<file path="src/rtl/controllo_pila_if.sv">
`default_nettype none
// +--------------------------------------------------------------------+
// | Module   : controllo_pila_if                                       |
// | Desc     : operation-side handshake bundle of the stack controller |
// |            (request, operation, data, completion and status)       |
// | Revision : 1.0 - initial release                                   |
// +--------------------------------------------------------------------+
interface controllo_pila_if #(
  parameter int M        = 32,
  parameter int IND_SIZE = 10
);
  logic                req;
  logic [1:0]          op;
  logic [M-1:0]        din;
  logic                ack;
  logic                errore;
  logic [M-1:0]        dout;
  logic [M-1:0]        dout2;
  logic                occupato;
  logic                vuota;
  logic                piena;
  logic [IND_SIZE:0]   cont;

  // operation source
  modport master (
    output req, op, din,
    input  ack, errore, dout, dout2, occupato, vuota, piena, cont
  );

  // stack controller
  modport slave (
    input  req, op, din,
    output ack, errore, dout, dout2, occupato, vuota, piena, cont
  );
endinterface
`default_nettype wire

</file>
<file path="src/rtl/controllo_pila.sv">
`default_nettype none
// +--------------------------------------------------------------------+
// | Module   : controllo_pila                                          |
// | Desc     : sequencing controller for a dual-port stack memory:     |
// |            req/ack handshake, stack count, memory drive, delayed   |
// |            read sampling, overflow/underflow rejection.            |
// | Option   : define PILA_TOP2_EN to support TOP2 (op 11) and drive   |
// |            memory port 2; otherwise op 11 is always rejected.      |
// | Revision : 1.0 - initial release                                   |
// +--------------------------------------------------------------------+
module controllo_pila #(
  parameter int N        = 1024,
  parameter int M        = 32,
  parameter int IND_SIZE = $clog2(N),
  parameter int ATTESA   = 1
) (
  input  logic                clock,
  input  logic                reset,
  controllo_pila_if.slave     bus,
  output logic [IND_SIZE-1:0] mem_ind1,
  output logic [IND_SIZE-1:0] mem_ind2,
  output logic [M-1:0]        mem_in,
  output logic                mem_beta,
  input  logic [M-1:0]        mem_out1,
  input  logic [M-1:0]        mem_out2
);

  localparam int CW = (ATTESA > 0) ? $clog2(ATTESA + 1) : 1;
  localparam logic [IND_SIZE:0] PIENO = (IND_SIZE + 1)'(N);
  localparam logic [IND_SIZE:0] UNO   = (IND_SIZE + 1)'(1);
  localparam logic [IND_SIZE:0] DUE   = (IND_SIZE + 1)'(2);

  localparam logic [1:0] OP_PUSH = 2'b00;
  localparam logic [1:0] OP_POP  = 2'b01;
  localparam logic [1:0] OP_TOP  = 2'b10;
  localparam logic [1:0] OP_TOP2 = 2'b11;

  typedef enum logic [1:0] {
    RIPOSO    = 2'd0,
    ACCESSO   = 2'd1,
    ST_ATTESA = 2'd2,
    FINE      = 2'd3
  } stato_t;

  stato_t            stato, stato_next;
  logic [1:0]        op_q;
  logic [M-1:0]      din_q;
  logic              err_q;
  logic              err_new;
  logic [IND_SIZE:0] cont_q;
  logic [M-1:0]      dout_q;
  logic [CW-1:0]     cnt_q;
  logic              campiona;
  logic              scrivi;
  logic              attivo;
  logic [IND_SIZE-1:0] ind_m1;

  // Rejection decision for the operation currently presented at the input
  always_comb begin
    err_new = 1'b0;
    case (bus.op)
      OP_PUSH: err_new = (cont_q == PIENO);
      OP_POP:  err_new = (cont_q == '0);
      OP_TOP:  err_new = (cont_q == '0);
      default: begin
`ifdef PILA_TOP2_EN
        err_new = (cont_q < DUE);
`else
        err_new = 1'b1;
`endif
      end
    endcase
  end

  // State register
  always_ff @(posedge clock) begin
    if (reset) stato <= RIPOSO;
    else       stato <= stato_next;
  end

  // Next state plus the write and sample strobes
  always_comb begin
    stato_next = stato;
    campiona   = 1'b0;
    scrivi     = 1'b0;
    case (stato)
      RIPOSO: begin
        if (bus.req) stato_next = ACCESSO;
      end
      ACCESSO: begin
        if (op_q == OP_PUSH || err_q) begin
          scrivi     = (op_q == OP_PUSH) && !err_q;
          stato_next = FINE;
        end else if (ATTESA == 0) begin
          campiona   = 1'b1;
          stato_next = FINE;
        end else begin
          stato_next = ST_ATTESA;
        end
      end
      ST_ATTESA: begin
        // counter holds the cycles still to wait; the last one samples
        if (cnt_q <= CW'(1)) begin
          campiona   = 1'b1;
          stato_next = FINE;
        end
      end
      default: stato_next = RIPOSO;
    endcase
  end

  // Operation latch, wait counter, stack count and read-data registers
  always_ff @(posedge clock) begin
    if (reset) begin
      op_q   <= OP_PUSH;
      din_q  <= '0;
      err_q  <= 1'b0;
      cnt_q  <= '0;
      cont_q <= '0;
      dout_q <= '0;
    end else begin
      if (stato == RIPOSO && bus.req) begin
        op_q  <= bus.op;
        din_q <= bus.din;
        err_q <= err_new;
      end
      if (stato == ACCESSO)        cnt_q <= CW'(ATTESA);
      else if (stato == ST_ATTESA) cnt_q <= cnt_q - CW'(1);
      if (scrivi) cont_q <= cont_q + UNO;
      if (campiona) begin
        dout_q <= mem_out1;
        if (op_q == OP_POP) cont_q <= cont_q - UNO;
      end
    end
  end

  // Memory addressing is live only while a valid operation owns the memory
  assign attivo   = (stato == ACCESSO || stato == ST_ATTESA) && !err_q;
  assign ind_m1   = cont_q[IND_SIZE-1:0] - IND_SIZE'(1);
  assign mem_ind1 = !attivo ? '0 :
                    (op_q == OP_PUSH) ? cont_q[IND_SIZE-1:0] : ind_m1;
  assign mem_in   = (attivo && op_q == OP_PUSH) ? din_q : '0;
  assign mem_beta = scrivi;

`ifdef PILA_TOP2_EN
  logic [M-1:0] dout2_q;

  // Second-word register, loaded only by a completed TOP2
  always_ff @(posedge clock) begin
    if (reset)                           dout2_q <= '0;
    else if (campiona && op_q == OP_TOP2) dout2_q <= mem_out2;
  end

  assign mem_ind2  = (attivo && op_q == OP_TOP2) ?
                     cont_q[IND_SIZE-1:0] - IND_SIZE'(2) : '0;
  assign bus.dout2 = dout2_q;
`else
  logic unused_mem_out2;
  assign unused_mem_out2 = ^mem_out2;
  assign mem_ind2        = '0;
  assign bus.dout2       = '0;
`endif

  assign bus.ack      = (stato == FINE);
  assign bus.errore   = (stato == FINE) && err_q;
  assign bus.occupato = (stato != RIPOSO);
  assign bus.vuota    = (cont_q == '0);
  assign bus.piena    = (cont_q == PIENO);
  assign bus.cont     = cont_q;
  assign bus.dout     = dout_q;

endmodule
`default_nettype wire

</file>
<file path="src/flat_wrapper.sv">
// flat-port wrapper written by rule: the top's interface ports become plain ports
module controllo_pila_flat 
#(
  parameter int N        = 1024,
  parameter int M        = 32,
  parameter int IND_SIZE = $clog2(N),
  parameter int ATTESA   = 1
)
  (clock, reset, mem_ind1, mem_ind2, mem_in, mem_beta, mem_out1, mem_out2, bus_req, bus_op, bus_din, bus_ack, bus_errore, bus_dout, bus_dout2, bus_occupato, bus_vuota, bus_piena, bus_cont);
  controllo_pila_if #(.M(M), .IND_SIZE(IND_SIZE)) bus_i ();
  input  logic clock;
  input  logic reset;
  output logic [IND_SIZE-1:0] mem_ind1;
  output logic [IND_SIZE-1:0] mem_ind2;
  output logic [M-1:0] mem_in;
  output logic mem_beta;
  input  logic [M-1:0] mem_out1;
  input  logic [M-1:0] mem_out2;
  input wire logic [$bits(bus_i.req)-1:0] bus_req;
  input wire logic [$bits(bus_i.op)-1:0] bus_op;
  input wire logic [$bits(bus_i.din)-1:0] bus_din;
  output wire logic [$bits(bus_i.ack)-1:0] bus_ack;
  output wire logic [$bits(bus_i.errore)-1:0] bus_errore;
  output wire logic [$bits(bus_i.dout)-1:0] bus_dout;
  output wire logic [$bits(bus_i.dout2)-1:0] bus_dout2;
  output wire logic [$bits(bus_i.occupato)-1:0] bus_occupato;
  output wire logic [$bits(bus_i.vuota)-1:0] bus_vuota;
  output wire logic [$bits(bus_i.piena)-1:0] bus_piena;
  output wire logic [$bits(bus_i.cont)-1:0] bus_cont;
  assign bus_i.req = bus_req;
  assign bus_i.op = bus_op;
  assign bus_i.din = bus_din;
  assign bus_ack = bus_i.ack;
  assign bus_errore = bus_i.errore;
  assign bus_dout = bus_i.dout;
  assign bus_dout2 = bus_i.dout2;
  assign bus_occupato = bus_i.occupato;
  assign bus_vuota = bus_i.vuota;
  assign bus_piena = bus_i.piena;
  assign bus_cont = bus_i.cont;
  controllo_pila #(.N(N), .M(M), .IND_SIZE(IND_SIZE), .ATTESA(ATTESA)) u_core (.clock(clock), .reset(reset), .bus(bus_i), .mem_ind1(mem_ind1), .mem_ind2(mem_ind2), .mem_in(mem_in), .mem_beta(mem_beta), .mem_out1(mem_out1), .mem_out2(mem_out2));
endmodule
</file>
<file path="config.mk">
export PLATFORM = ihp-sg13g2
export DESIGN_NAME = controllo_pila_flat
export DESIGN_NICKNAME = d
export VERILOG_FILES = /design/src/rtl/controllo_pila_if.sv /design/src/rtl/controllo_pila.sv /design/src/flat_wrapper.sv
export SDC_FILE = /design/constraint.sdc
export NUM_CORES = 1
export LEC_CHECK = 0
export BUFFER_PORTS_ARGS = -buffer_cell sg13g2_buf_2
export CORE_MARGIN = 25
export CORE_UTILIZATION = 51
export CTS_CLUSTER_SIZE = 5
export DETAILED_ROUTE_END_ITERATION = 16
export PLACE_DENSITY = 0.87
export SETUP_SLACK_MARGIN = 0.1
export SLEW_MARGIN = 10
export SYNTH_ARGS = -nofsm -noshare
export SYNTH_HDL_FRONTEND = slang
export SYNTH_SLANG_ARGS = --single-unit
</file>
<file path="constraint.sdc">
create_clock -name clock -period 3.1 [get_ports clock]
set_input_delay 0.155 -clock clock [delete_from_list [all_inputs] [get_ports clock]]
set_output_delay 0.155 -clock clock [all_outputs]
set_load 0.005 [all_outputs]
</file>
-- Word level (Yosys, flattened, before mapping)
Index checks and enable logic that the tools add are counted.
Widths: inputs -> output; s select.
- equality and inequality tests: 8
- mux-type cells: 13
- add/subtract/negate cells: 3
- reduce and logical (&&, ||, !) cells: 14
- operator list (cell ; count):
    $mux 11 ; 3
    $mux 32 ; 1
    $mux 10 ; 2
    $add 11x1->11 const B ; 1
    $eq 11x11->1 const B ; 1
    $logic_not 11->1 ; 1
    $sub 11x1->11 const B ; 1
    $sub 10x1->10 const B ; 1
    $eq 2x1->1 const B ; 3
    $eq 2x2->1 const B ; 3
    $logic_not 2->1 ; 3
    $pmux 2 s3 ; 1
    $logic_and 1x1->1 ; 5
    $mux 1 ; 4
    $logic_or 1x1->1 ; 2
    $mux 2 ; 1
    $ne 2x2->1 const B ; 1
    $pmux 1 s2 ; 1
    $reduce_bool 2->1 ; 1
    $reduce_or 2->1 ; 1
    $logic_not 1->1 ; 1
- bits of input ports: 101
- flip-flop bits (word level): 80

-- Logic depth before layout (Yosys ltp)
Gate-level depths: netlist (run 1).
- word-level depth: 7
- depth in mapped cells: 7

-- Worst setup path before layout (run 1)
OpenSTA, ideal clock, no wires.
- path kind: register to output
- from: register u_core.cont_q[1], in the netlist u_core.bus.cont[1]
- to: output port mem_ind1[7]
- path buffers: 1
- stages on the path, launching flop included: 7
- arrival time: 1057 ps
- setup slack: 1888 ps
- data required time: 2945 ps
- cell sequence: dfrbpq_1 > or3_1 > buf_1 > nor3_1 > nand2_1 > xor2_1 > nor2_1
- word-level cells in the longest chain between the ends: 3
- ends and longest elaborated chain (what ; line ; source):
    from (decl) ; controllo_pila.sv:50 ; logic [IND_SIZE:0] cont_q;
    from (signal assigned) ; controllo_pila.sv:129 ; if (scrivi) cont_q <= cont_q + UNO;
    from (signal assigned) ; controllo_pila.sv:132 ; if (op_q == OP_POP) cont_q <= cont_q - UNO;
    $sub 10x1->10 ; controllo_pila.sv:139 ; assign ind_m1 = cont_q[IND_SIZE-1:0] - IND_SIZE'(1);
    $mux 10 ; controllo_pila.sv:141 ; (op_q == OP_PUSH) ? cont_q[IND_SIZE-1:0] : ind_m1;
    $mux 10 ; controllo_pila.sv:140 ; assign mem_ind1 = !attivo ? '0 :
    to (decl) ; flat_wrapper.sv:13 ; output logic [IND_SIZE-1:0] mem_ind1;
Every way passes these cells.

-- Worst setup path after layout (run 1)
- from: register u_core.stato[0]
- to: output port mem_in[25]
- word-level cells in the longest chain between the ends: 5
- elaborated cells between the ends (all ways): 6
- those cells by class: eq/ne (2); mux (1); reduce/logical (3)
- ends and longest elaborated chain (what ; line ; source):
    from (decl) ; controllo_pila.sv:45 ; stato_t stato, stato_next;
    from (signal assigned) ; controllo_pila.sv:78 ; else stato <= stato_next;
    $eq 2x1->1 or $eq 2x2->1 (tied branches) ; n/a ;
    $logic_or 1x1->1 * ; controllo_pila.sv:138 ; assign attivo = (stato == ACCESSO || stato == ST_ATTESA) && !err_q;
    $logic_and 1x1->1 * ; controllo_pila.sv:138 ;
    $logic_and 1x1->1 * ; controllo_pila.sv:142 ; assign mem_in = (attivo && op_q == OP_PUSH) ? din_q : '0;
    $mux 32 * ; controllo_pila.sv:142 ;
    to (decl) ; flat_wrapper.sv:15 ; output logic [M-1:0] mem_in;
Mark *: on every way between the ends. The rest lies on a longest branch, timed or not.

==> reports/metrics.yaml, run 1 <==
critPathSlowestCell: "nor2_1"
die_y_um: 172
grt_max_degree: 17
clkSlewWorstSetupHoldPaths_ns: 0.03
antenna_left: 0
tightest_slew_ns: 0.366
max_cap_viol_count: 0
crit_family: "simple AND/OR/NAND/NOR gates"
wl_metal3_mm: 8.04
wire_per_inst_um: 25.7
crit_arrival_ns: 1.75
layout_common_cells: "159 x buf_2, 138 x nand2_1, 80 x dfrbpq_1, 80 x tiehi, 74 x a21oi_1"
routed_wl_mm: 21.4
outcome: "complete, but fails checks"
dp_hpwl_mm: 16.7
fmaxAchievable_ghz: 0.526
dr.pass1.iters: 4
crit_fanout: 8
synth_cells: 516
final_common_cell: "buf_2"
vdd_drop_max_uv: 7330
synth_warnings: 1
gp_congestion: 0.582
synth-seq-cells: 80
port_buffers: 159
fp.dieArea_um2: 29700
cts_tree: "built"
cts.sinks: 80
cts.path.max_buffers: 2
finalCritPeriodShare: 0.613
core-area_um2: 14200
layout-drive-gt1-share: 0.215
vias_per_cell: 5.23
synth_area_per_cell_um2: 14.8
grt_pass1_wl_mm: 30.7
cts-htree-levels: 4
die-width_um: 172
startpoint_type: "flop"
yosysTopAreaCell: "dfrbpq_1"
insertion_delay_ns: 0.33
initial_core_util: 0.536
post-route-min-period_ns: 1.90
layout.nets: 934
rows: 31
final_max_slew_viol_count: 0
min_path_type: "input port to flop"
critPathCaptureType: "output port"
wl_metal4_mm: 1.28
crit_chain: "nand2b_1, a21o_1, nor2_1, buf_1, and2_1, buf_2"
path_class: "flop to output port"
violations: "fanout limit"
final_cells: 831
yosysUniqueCellTypes: 30
tap_cells: 0
placed_cells: 762
antenna_found_initial: 0
leakage_nw: 289
cts_root_buf: "buf_4"
crit_buf_inv: 2
rsz0062_at_grt: "false"
areaGrowthSynthToFinish_pct: 43.4
worst_ep_required_time_ns: 2.94
io_pins: 234
dr.first_iter.drc_count: 265
relSlewSlack: 0.854
overflow: 0
setup_tns_ns: 0
cts_setup_buffers: 0
finalSetupViolCount: 0
utilization: 0.768
n_antenna_cell: 0
hold_viol: 0
power.density_nw_per_um2: 232
drc: 0
synthTopCellsByArea: "dfrbpq_1 51%, nand2_1 13%, a21oi_1 8.8%"
holdWs_ns: 0.0143
first_global_vias: 4242
vias: 4345
cts_buffers: 17
yosysTopAreaCellShare: 0.514
drv_fanout: 1
syn-cell-area_um2: 7620
clock_skew_ns: 0.00358
ys_seq_area_frac: 0.514
n_fill_cell: 592
metal2Wirelength_mm: 12.0
max_stage_delay_ns: 0.31
gr-usage-all-layers: 0.0938
==> registers in the layout (all words and copies together), names as in the netlist <==
name and cells:
u_core.bus.dout 32, u_core.din_q 32, u_core.bus.cont 11, u_core.op_q 2, u_core.stato 2, u_core.err_q 1
==> synth_stat cells <==
library cell and number:
mux2_1 6, nand2_1 138, nor2_1 28, nor2b_1 7, o21ai_1 4, buf_1 72
nor4_1 4, or4_1 1, nand4_1 2, dfrbpq_1 80, nand3_1 6, and3_1 2
buf_4 1, tielo 1, nand2b_2 1, and2_1 39, inv_1 8, or2_1 6
a21oi_1 74, tiehi 1, nor4_2 2, xnor2_1 7, nor3_1 8, or3_1 2
a21o_1 3, a22oi_1 5, nand3b_1 1, and4_1 1, xor2_1 4, nand2b_1 2
==> worst register-to-register path, delay by kind of cell (launching register included) <==
| family | cells | stage delay, ns |
|---|---|---|
| simple gates | 3 | 0.39 |
| flops | 1 | 0.21 |
| compound gates | 1 | 0.08 |
| buf+inv | 4 | 0.75 |
==> kinds of logic after synthesis <==
group / count (synthesis) / synth area share
AND/OR/NAND/NOR: 250 / 0.267
XOR/XNOR: 11 / 0.0210
buffers and inverters: 81 / 0.0762
AO/OA/AOI/OAI: 86 / 0.105
other: 2 / 0.00190
multiplexers: 6 / 0.0143
flip-flops: 80 / 0.514
==> power by group <==
| group | total [mW] | switching, mW | internal, mW |
|---|---|---|---|
| sequential | 1.52 | 0.0297 | 1.49 |
| clock | 0.645 | 0.257 | 0.388 |
| combinational | 0.372 | 0.205 | 0.167 |
| total | 2.53 | 0.492 | 2.04 |
==> final cells by class <==
class	count	area, um^2	area share
Clock buffer	17	392	0.0359
Multi-Input combinational cell	353	3110	0.284
Tie cell	122	885	0.0810
Inverter	8	43.5	0.00398
Sequential cell	80	3920	0.359
Timing Repair Buffer	251	2580	0.236
==> worst paths after layout <==
| kind | start | to | slack (ns) | cells past startpoint |
|---|---|---|---|---|
| worst max-delay path | u_core.stato[0]$_SDFFE_PP0P_ | mem_in[25] | 1.20 | 6 |
| worst min-delay path | mem_out1[1] | u_core.bus.dout[1]$_SDFFE_PP0P_ | 0.01 | 3 |
| worst max register to register | u_core.stato[1]$_SDFFE_PP0P_ | u_core.din_q[27]$_SDFFE_PP0P_ | 1.53 | 8 |
| worst min register to register | u_core.din_q[24]$_SDFFE_PP0P_ | u_core.din_q[24]$_SDFFE_PP0P_ | 0.30 | 2 |
==> per-layer routing <==
layer / global-route usage / vias to the layer above / part of all wire
Metal5: 0 / - / 0
Metal3: 0.124 / 189 / 0.38
Metal4: 0.00414 / 0 / 0.060
Metal2: 0.264 / 1954 / 0.56
Metal1: - / 2202 / -
==> per-stage QoR <==
| step | worst slack, ns | cell area, um^2 | power [mW] |
|---|---|---|---|
| 6_report | 1.20 | 10900 | 2.53 |
| 5_1_grt | 1.03 | 10900 | 2.63 |
| 4_1_cts | 1.19 | 10800 | 2.53 |
| 3_5_place_dp | 1.54 | 9690 | 1.85 |
| 3_3_place_gp | 1.56 | 9690 | 1.83 |
| 2_1_floorplan | 1.89 | 8490 | 1.71 |
==> what timing repair did <==
item / CTS / global route
hold endpoints to repair: 44 / 10
resized for setup: 0 / 0
hold buffers: 42 / 10
No activity file was read; power rests on OpenSTA's default activity.
==> run 2: changes to the inputs <==
ABC_AREA = 1   (was not set)
CORE_UTILIZATION = 47   (was 51)
PLACE_DENSITY = 0.82   (was 0.87)
clock period = 1.9 ns   (was 3.1 ns; I/O delays follow)
==> reports/metrics.yaml, run 2 <==
outcome: "complete, but fails checks"  # unchanged
violations: "fanout limit"  # unchanged
fp.dieArea_um2: 30800  # was 29700 um^2
post-route-min-period_ns: 1.67
dp_hpwl_mm: 16.1  # was 16.7 mm
crit_family: "simple AND/OR/NAND/NOR gates"  # unchanged
yosysTopAreaCellShare: 0.530  # was 0.514
antenna_left: 0  # unchanged
n_fill_cell: 668  # was 592
max_stage_delay_ns: 0.22  # was 0.31 ns
crit_arrival_ns: 1.57  # was 1.75 ns
max_cap_viol_count: 0  # unchanged
core-area_um2: 15100  # was 14200 um^2
rr_startpoint: "u_core.err_q$_SDFFE_PP0P_"  # was u_core.stato[1]$_SDFFE_PP0P_
cts_tree: "built"  # unchanged
critPathSlowestCell: "dfrbpq_1"  # was nor2_1
finalSetupViolCount: 0  # unchanged
yosysUniqueCellTypes: 20  # was 30
final_cells: 857  # was 831
layout_common_cells: "159 x buf_2, 88 x inv_1, 87 x o21ai_1, 84 x a21oi_1"  # was 159 x buf_2, 138 x nand2_1, 80 x dfrbpq_1, 80 x tiehi, 74 x a21oi_1
vdd_drop_max_uv: 6870  # was 7330 uV
crit_chain: "nor2_2, nand3_1, nor2_2, nand2_2, nor2_2, nand2_2, nor2_2, xnor2_1, nand2_1, o21ai_1, buf_2"  # was nand2b_1, a21o_1, nor2_1, buf_1, and2_1, buf_2
ys_seq_area_frac: 0.530  # was 0.514
final_common_cell: "buf_2"  # unchanged
hold_viol: 0  # unchanged
cts-htree-levels: 4  # unchanged
cts.sinks: 80  # unchanged
synth-seq-cells: 80  # unchanged
hold_start: "u_core.din_q[21]$_SDFFE_PP0P_"  # was mem_out1[1]
gp_congestion: 0.591  # was 0.582
routed_wl_mm: 21.5  # was 21.4 mm
critPathCaptureType: "output port"  # unchanged
synth.most_common_cell: "inv_1"  # was nand2_1
areaGrowthSynthToFinish_pct: 49.6  # was 43.4%
overflow: 0  # unchanged
first_global_vias: 4335  # was 4242
clkSlewWorstSetupHoldPaths_ns: 0.03  # about the same
insertion_delay_ns: 0.33  # about the same
rsz0062_at_grt: "true"  # was false
finalCritPeriodShare: 0.879
cts_root_buf: "buf_4"  # unchanged
tightest_slew_ns: 0.354  # was 0.366 ns
fmaxAchievable_ghz: 0.599
yosysTopAreaCell: "dfrbpq_1"  # unchanged
rows: 32  # was 31
ys.flop_type: "dfrbpq_1"  # unchanged
cts_buffers: 17  # unchanged
synthTopCellsByArea: "dfrbpq_1 53%, o21ai_1 11%, a21oi_1 10%"  # was dfrbpq_1 51%, nand2_1 13%, a21oi_1 8.8%
leakage_nw: 340  # was 289 nW
synth_cells: 518  # was 516
setup_tns_ns: 0  # unchanged
placed_cells: 769  # was 762
vias: 4278  # was 4345
die_y_um: 175  # was 172 um
vias_per_cell: 4.99  # was 5.23
drv_fanout: 1  # unchanged
dr.pass1.iters: 5  # was 4
syn-cell-area_um2: 7390  # was 7620 um^2
wire_per_inst_um: 25.1  # was 25.7 um
port_buffers: 159  # unchanged
drc: 0  # unchanged
die-width_um: 175  # was 172 um
synth_warnings: 1  # unchanged
crit_buf_inv: 1  # was 2
min_path_type: "flop to flop"  # was input port to flop
synth_area_per_cell_um2: 14.3  # was 14.8 um^2
cts.path.max_buffers: 2  # unchanged
clock_skew_ns: 0.00370  # was 0.00358 ns
path_class: "flop to output port"  # unchanged
gr-usage-all-layers: 0.0923  # was 0.0938
grt_max_degree: 17  # unchanged
power.density_nw_per_um2: 402  # was 232 nW/um^2
final_max_slew_viol_count: 0  # unchanged
crit_top_cell: "nor2_2"
yosys-top-cells-count: "89 x inv_1, 87 x o21ai_1, 84 x a21oi_1, 80 x dfrbpq_1, 70 x buf_1"  # was 138 x nand2_1, 80 x dfrbpq_1, 74 x a21oi_1, 72 x buf_1, 39 x and2_1
n_antenna_cell: 0  # unchanged
worstSetupStartpoint: "u_core.bus.cont[1]$_SDFF_PP0_"  # was u_core.stato[0]$_SDFFE_PP0P_
tap_cells: 0  # unchanged
layout-drive-gt1-share: 0.225  # was 0.215
p_total_mw: 4.44  # was 2.53 mW
relSlewSlack: 0.859  # was 0.854
grt_pass1_wl_mm: 31.7  # was 30.7 mm
initial_core_util: 0.490  # was 0.536
startpoint_type: "flop"  # unchanged
antenna_found_initial: 0  # unchanged
crit_fanout: 5  # was 8
worst_ep_required_time_ns: 1.80  # was 2.94 ns
layout.nets: 960  # was 934
io_pins: 234  # unchanged
dr.first_iter.drc_count: 383  # was 265
## run 2: changes by cell type after synthesis, moves of 5 or more
cell	change
a21oi_1	+10
a22oi_1	-5
and2_1	-39
inv_1	+81
mux2_1	-6
nand2_1	-114
nor2_1	+22
nor2b_1	-6
nor3_1	-6
o21ai_1	+83
or2_1	-6
## run 2: where the power goes
part	switching [mW]	internal, mW	total [mW]
Combinational	0.461	0.351	0.812
Clock	0.424	0.634	1.06
Sequential	0.0576	2.51	2.57
## run 2: path summary, 6_finish.rpt
kind,slack (ns),to,cells after the start
worst max-delay path,0.23,mem_ind1[9],11
worst min-delay path,0.29,u_core.din_q[21]$_SDFFE_PP0P_,2
worst max register to register,0.37,u_core.bus.cont[10]$_SDFF_PP0_,10
worst min register to register,0.29,u_core.din_q[21]$_SDFFE_PP0P_,2
## run 2: logic make-up after synthesis
group / after synthesis / share of synthesized area
xor gates and xnor gates: 10 / 0.0196
AOI/OAI and AO/OA: 171 / 0.210
other: 2 / 0.00196
buffers and inverters: 159 / 0.134
DFF: 80 / 0.530
and+or+nand+nor: 96 / 0.104
## run 2: layer usage
layer | up-vias | wire length [um] | global-route usage
Metal4 | 0 | 647 | 0.00361
Metal1 | 2222 | - | -
Metal2 | 1941 | 12200 | 0.247
Metal3 | 115 | 8700 | 0.131
Metal5 | - | 0 | 0
## run 2: cell type report
type	instances	area, um^2	area share
Inverter	89	486	0.0440
Multi-Input combinational cell	277	2490	0.225
Tie cell	122	885	0.0801
Clock buffer	17	392	0.0355
Sequential cell	80	3920	0.355
Timing Repair Buffer	272	2890	0.261
## run 2: stage by stage
step / hold WS (ns) / cell area [um^2] / util / setup WS, ns
after floorplan: 0.148 / 8260 / - / 0.608
after global placement: 0.260 / 9510 / 0.630 / 0.478
after detailed placement: 0.262 / 9510 / 0.630 / 0.395
after CTS: 0.285 / 11000 / 0.730 / 0.129
after global routing: 0.284 / 11100 / 0.732 / 0.0664
final: 0.289 / 11100 / 0.732 / 0.230
## run 2: worst reg2reg max path, stage by stage (launching register included)
cell	delay (ns)
dfrbpq_1	0.19
inv_1	0.06
nand3_1	0.17
nor2_2	0.09
nand4_1	0.24
nor3_2	0.17
nand4_1	0.19
nand2_2	0.08
nand3_1	0.08
nand2_1	0.05
nor2b_1	0.09
## run 2: what timing repair did
item,in CTS,in global routing
setup buffers,1,2
endpoints found under the setup margin,1,31
resized for setup,0,7
pin swaps,1,3
hold endpoints to repair,71,0
hold buffers,68,0
==> run 3: changes to the inputs <==
==> constraint.sdc (replaced) <==
create_clock -name clock -period 1.9 [get_ports clock]
set_input_delay 0.19 -clock clock [delete_from_list [all_inputs] [get_ports clock]]
set_output_delay 0.19 -clock clock [all_outputs]
set_load 0.005 [all_outputs]
==> reports/metrics.yaml, run 3 (synthesis results as in run 2) <==
outcome: "complete, but fails checks"  # unchanged
violations: "fanout limit"  # unchanged
crit_chain: "nor2_2, nand3_1, nor2_2, nand2_2, nor2_2, nand2_2, nor2_2, xnor2_1, nand2_1, o21ai_1, buf_2"  # unchanged
startpoint_type: "flop"  # unchanged
antenna_left: 0  # unchanged
dp_hpwl_mm: 16.1  # about the same
port_buffers: 159  # unchanged
cts_tree: "built"  # unchanged
routed_wl_mm: 19.1  # was 21.5 mm
setup_tns_ns: 0  # unchanged
final_max_slew_viol_count: 0  # unchanged
critPathSlowestCell: "dfrbpq_1"  # unchanged
power.density_nw_per_um2: 434  # was 402 nW/um^2
cts_buffers: 17  # unchanged
antenna_found_initial: 0  # unchanged
crit_buf_inv: 1  # unchanged
pre_cts_slack_ns: 0.310  # was 0.395 ns
crit_arrival_ns: 1.54  # was 1.57 ns
tightest_slew_ns: 0.358  # was 0.354 ns
critPathCaptureType: "output port"  # unchanged
max_cap_viol_count: 0  # unchanged
max_stage_delay_ns: 0.21  # was 0.22 ns
layout_common_cells: "160 x buf_2, 88 x inv_1, 87 x o21ai_1, 84 x a21oi_1, 80 x tiehi"  # was 159 x buf_2, 88 x inv_1, 87 x o21ai_1, 84 x a21oi_1
finalCritPeriodShare: 0.908  # was 0.879
vdd_drop_max_uv: 8940  # was 6870 uV
fin_ws_ns: 0.174  # was 0.230 ns
first_global_vias: 3944  # was 4335
utilization: 0.664  # was 0.732
finalSetupViolCount: 0  # unchanged
vias: 3884  # was 4278
vias_per_cell: 4.89  # was 4.99
layout.nets: 897  # was 960
min_path_type: "input port to flop"  # was flop to flop
fmaxAchievable_ghz: 0.580  # was 0.599 GHz
worst_ep_required_time_ns: 1.71  # was 1.80 ns
rows: 32  # unchanged
cts.path.max_buffers: 2  # unchanged
path_class: "flop to output port"  # unchanged
overflow: 0  # unchanged
gp_congestion: 0.603  # was 0.591
clock_skew_ns: 0.00332  # was 0.00370 ns
tap_cells: 0  # unchanged
relSlewSlack: 0.857  # was 0.859
fp.dieArea_um2: 30800  # unchanged
gr-usage-all-layers: 0.0813  # was 0.0923
cts-htree-levels: 4  # unchanged
drc: 0  # unchanged
cts.sinks: 80  # unchanged
grt_pass1_wl_mm: 27.9  # was 31.7 mm
initial_core_util: 0.490  # unchanged
clkSlewWorstSetupHoldPaths_ns: 0.03  # about the same
p_total_mw: 4.35  # was 4.44 mW
insertion_delay_ns: 0.33  # about the same
n_antenna_cell: 0  # unchanged
rsz0062_at_grt: "true"  # unchanged
dr.first_iter.drc_count: 259  # was 383
dr.pass1.iters: 4  # was 5
layout-drive-gt1-share: 0.246  # was 0.225
drv_fanout: 1  # unchanged
grt_max_degree: 17  # unchanged
post-route-min-period_ns: 1.73  # was 1.67 ns
wire_per_inst_um: 24.0  # was 25.1 um
core-area_um2: 15100  # unchanged
leakage_nw: 370  # was 340 nW
cts_root_buf: "buf_4"  # unchanged
final_common_cell: "buf_2"  # unchanged
crit_top_cell: "nor2_2"  # unchanged
die-width_um: 175  # unchanged
crit_fanout: 4  # was 5
die_y_um: 175  # unchanged
io_pins: 234  # unchanged
hold_viol: 0  # unchanged
crit_family: "simple AND/OR/NAND/NOR gates"  # unchanged
n_fill_cell: 792  # was 668
areaGrowthSynthToFinish_pct: 35.6  # was 49.6%
holdWs_ns: 0.0270  # was 0.289 ns
-- run 3: report_power, final --
group / total [mW] / internal (mW) / switching [mW]
combinational: 0.719 / 0.283 / 0.436
sequential: 2.57 / 2.51 / 0.0554
clock: 1.06 / 0.633 / 0.428
-- run 3: final timing paths --
path,from,end,slack [ns],depth (start not counted)
max,u_core.bus.cont[0]$_SDFF_PP0_,mem_ind1[9],0.17,11
min,mem_out1[4],u_core.bus.dout[4]$_SDFFE_PP0P_,0.03,3
max reg2reg,u_core.op_q[0]$_SDFFE_PP0P_,u_core.bus.cont[10]$_SDFF_PP0_,0.32,10
min reg2reg,u_core.din_q[8]$_SDFFE_PP0P_,u_core.din_q[8]$_SDFFE_PP0P_,0.29,2
-- run 3: final cells by class --
class / count / area, um^2 / share of cell area
Clock buffer: 17 / 392 / 0.0391
Inverter: 89 / 486 / 0.0485
Multi-Input combinational cell: 277 / 2490 / 0.249
Sequential cell: 80 / 3920 / 0.391
Tie cell: 122 / 885 / 0.0884
Timing Repair Buffer: 209 / 1840 / 0.184
-- run 3: tightest hold or removal path, stage by stage --
cell and delay (ns):
buf_2 0.06, inv_1 0.03, a21oi_1 0.05
-- run 3: timing repair --
item / CTS / global route
endpoints found under the setup margin: 11 / 27
pin swaps: 1 / 1
setup buffers: 1 / 4
hold buffers: 0 / 4
endpoints found under the hold margin: 0 / 4
resized for setup: 3 / 7
-- run 3: stage by stage --
stage	std cells	area, um^2
3_3_place_gp	768	9490
4_1_cts	786	9900
5_1_grt	794	10000
2_1_floorplan	638	8260
3_5_place_dp	768	9490
6_report	794	10000
-- run 3: metal layers --
layer / global-route usage / vias to the layer above / routed length [um]
Metal5: 0 / - / 0
Metal1: - / 2101 / -
Metal2: 0.207 / 1680 / 10400
Metal4: 0.00116 / 0 / 486
Metal3: 0.126 / 103 / 8190
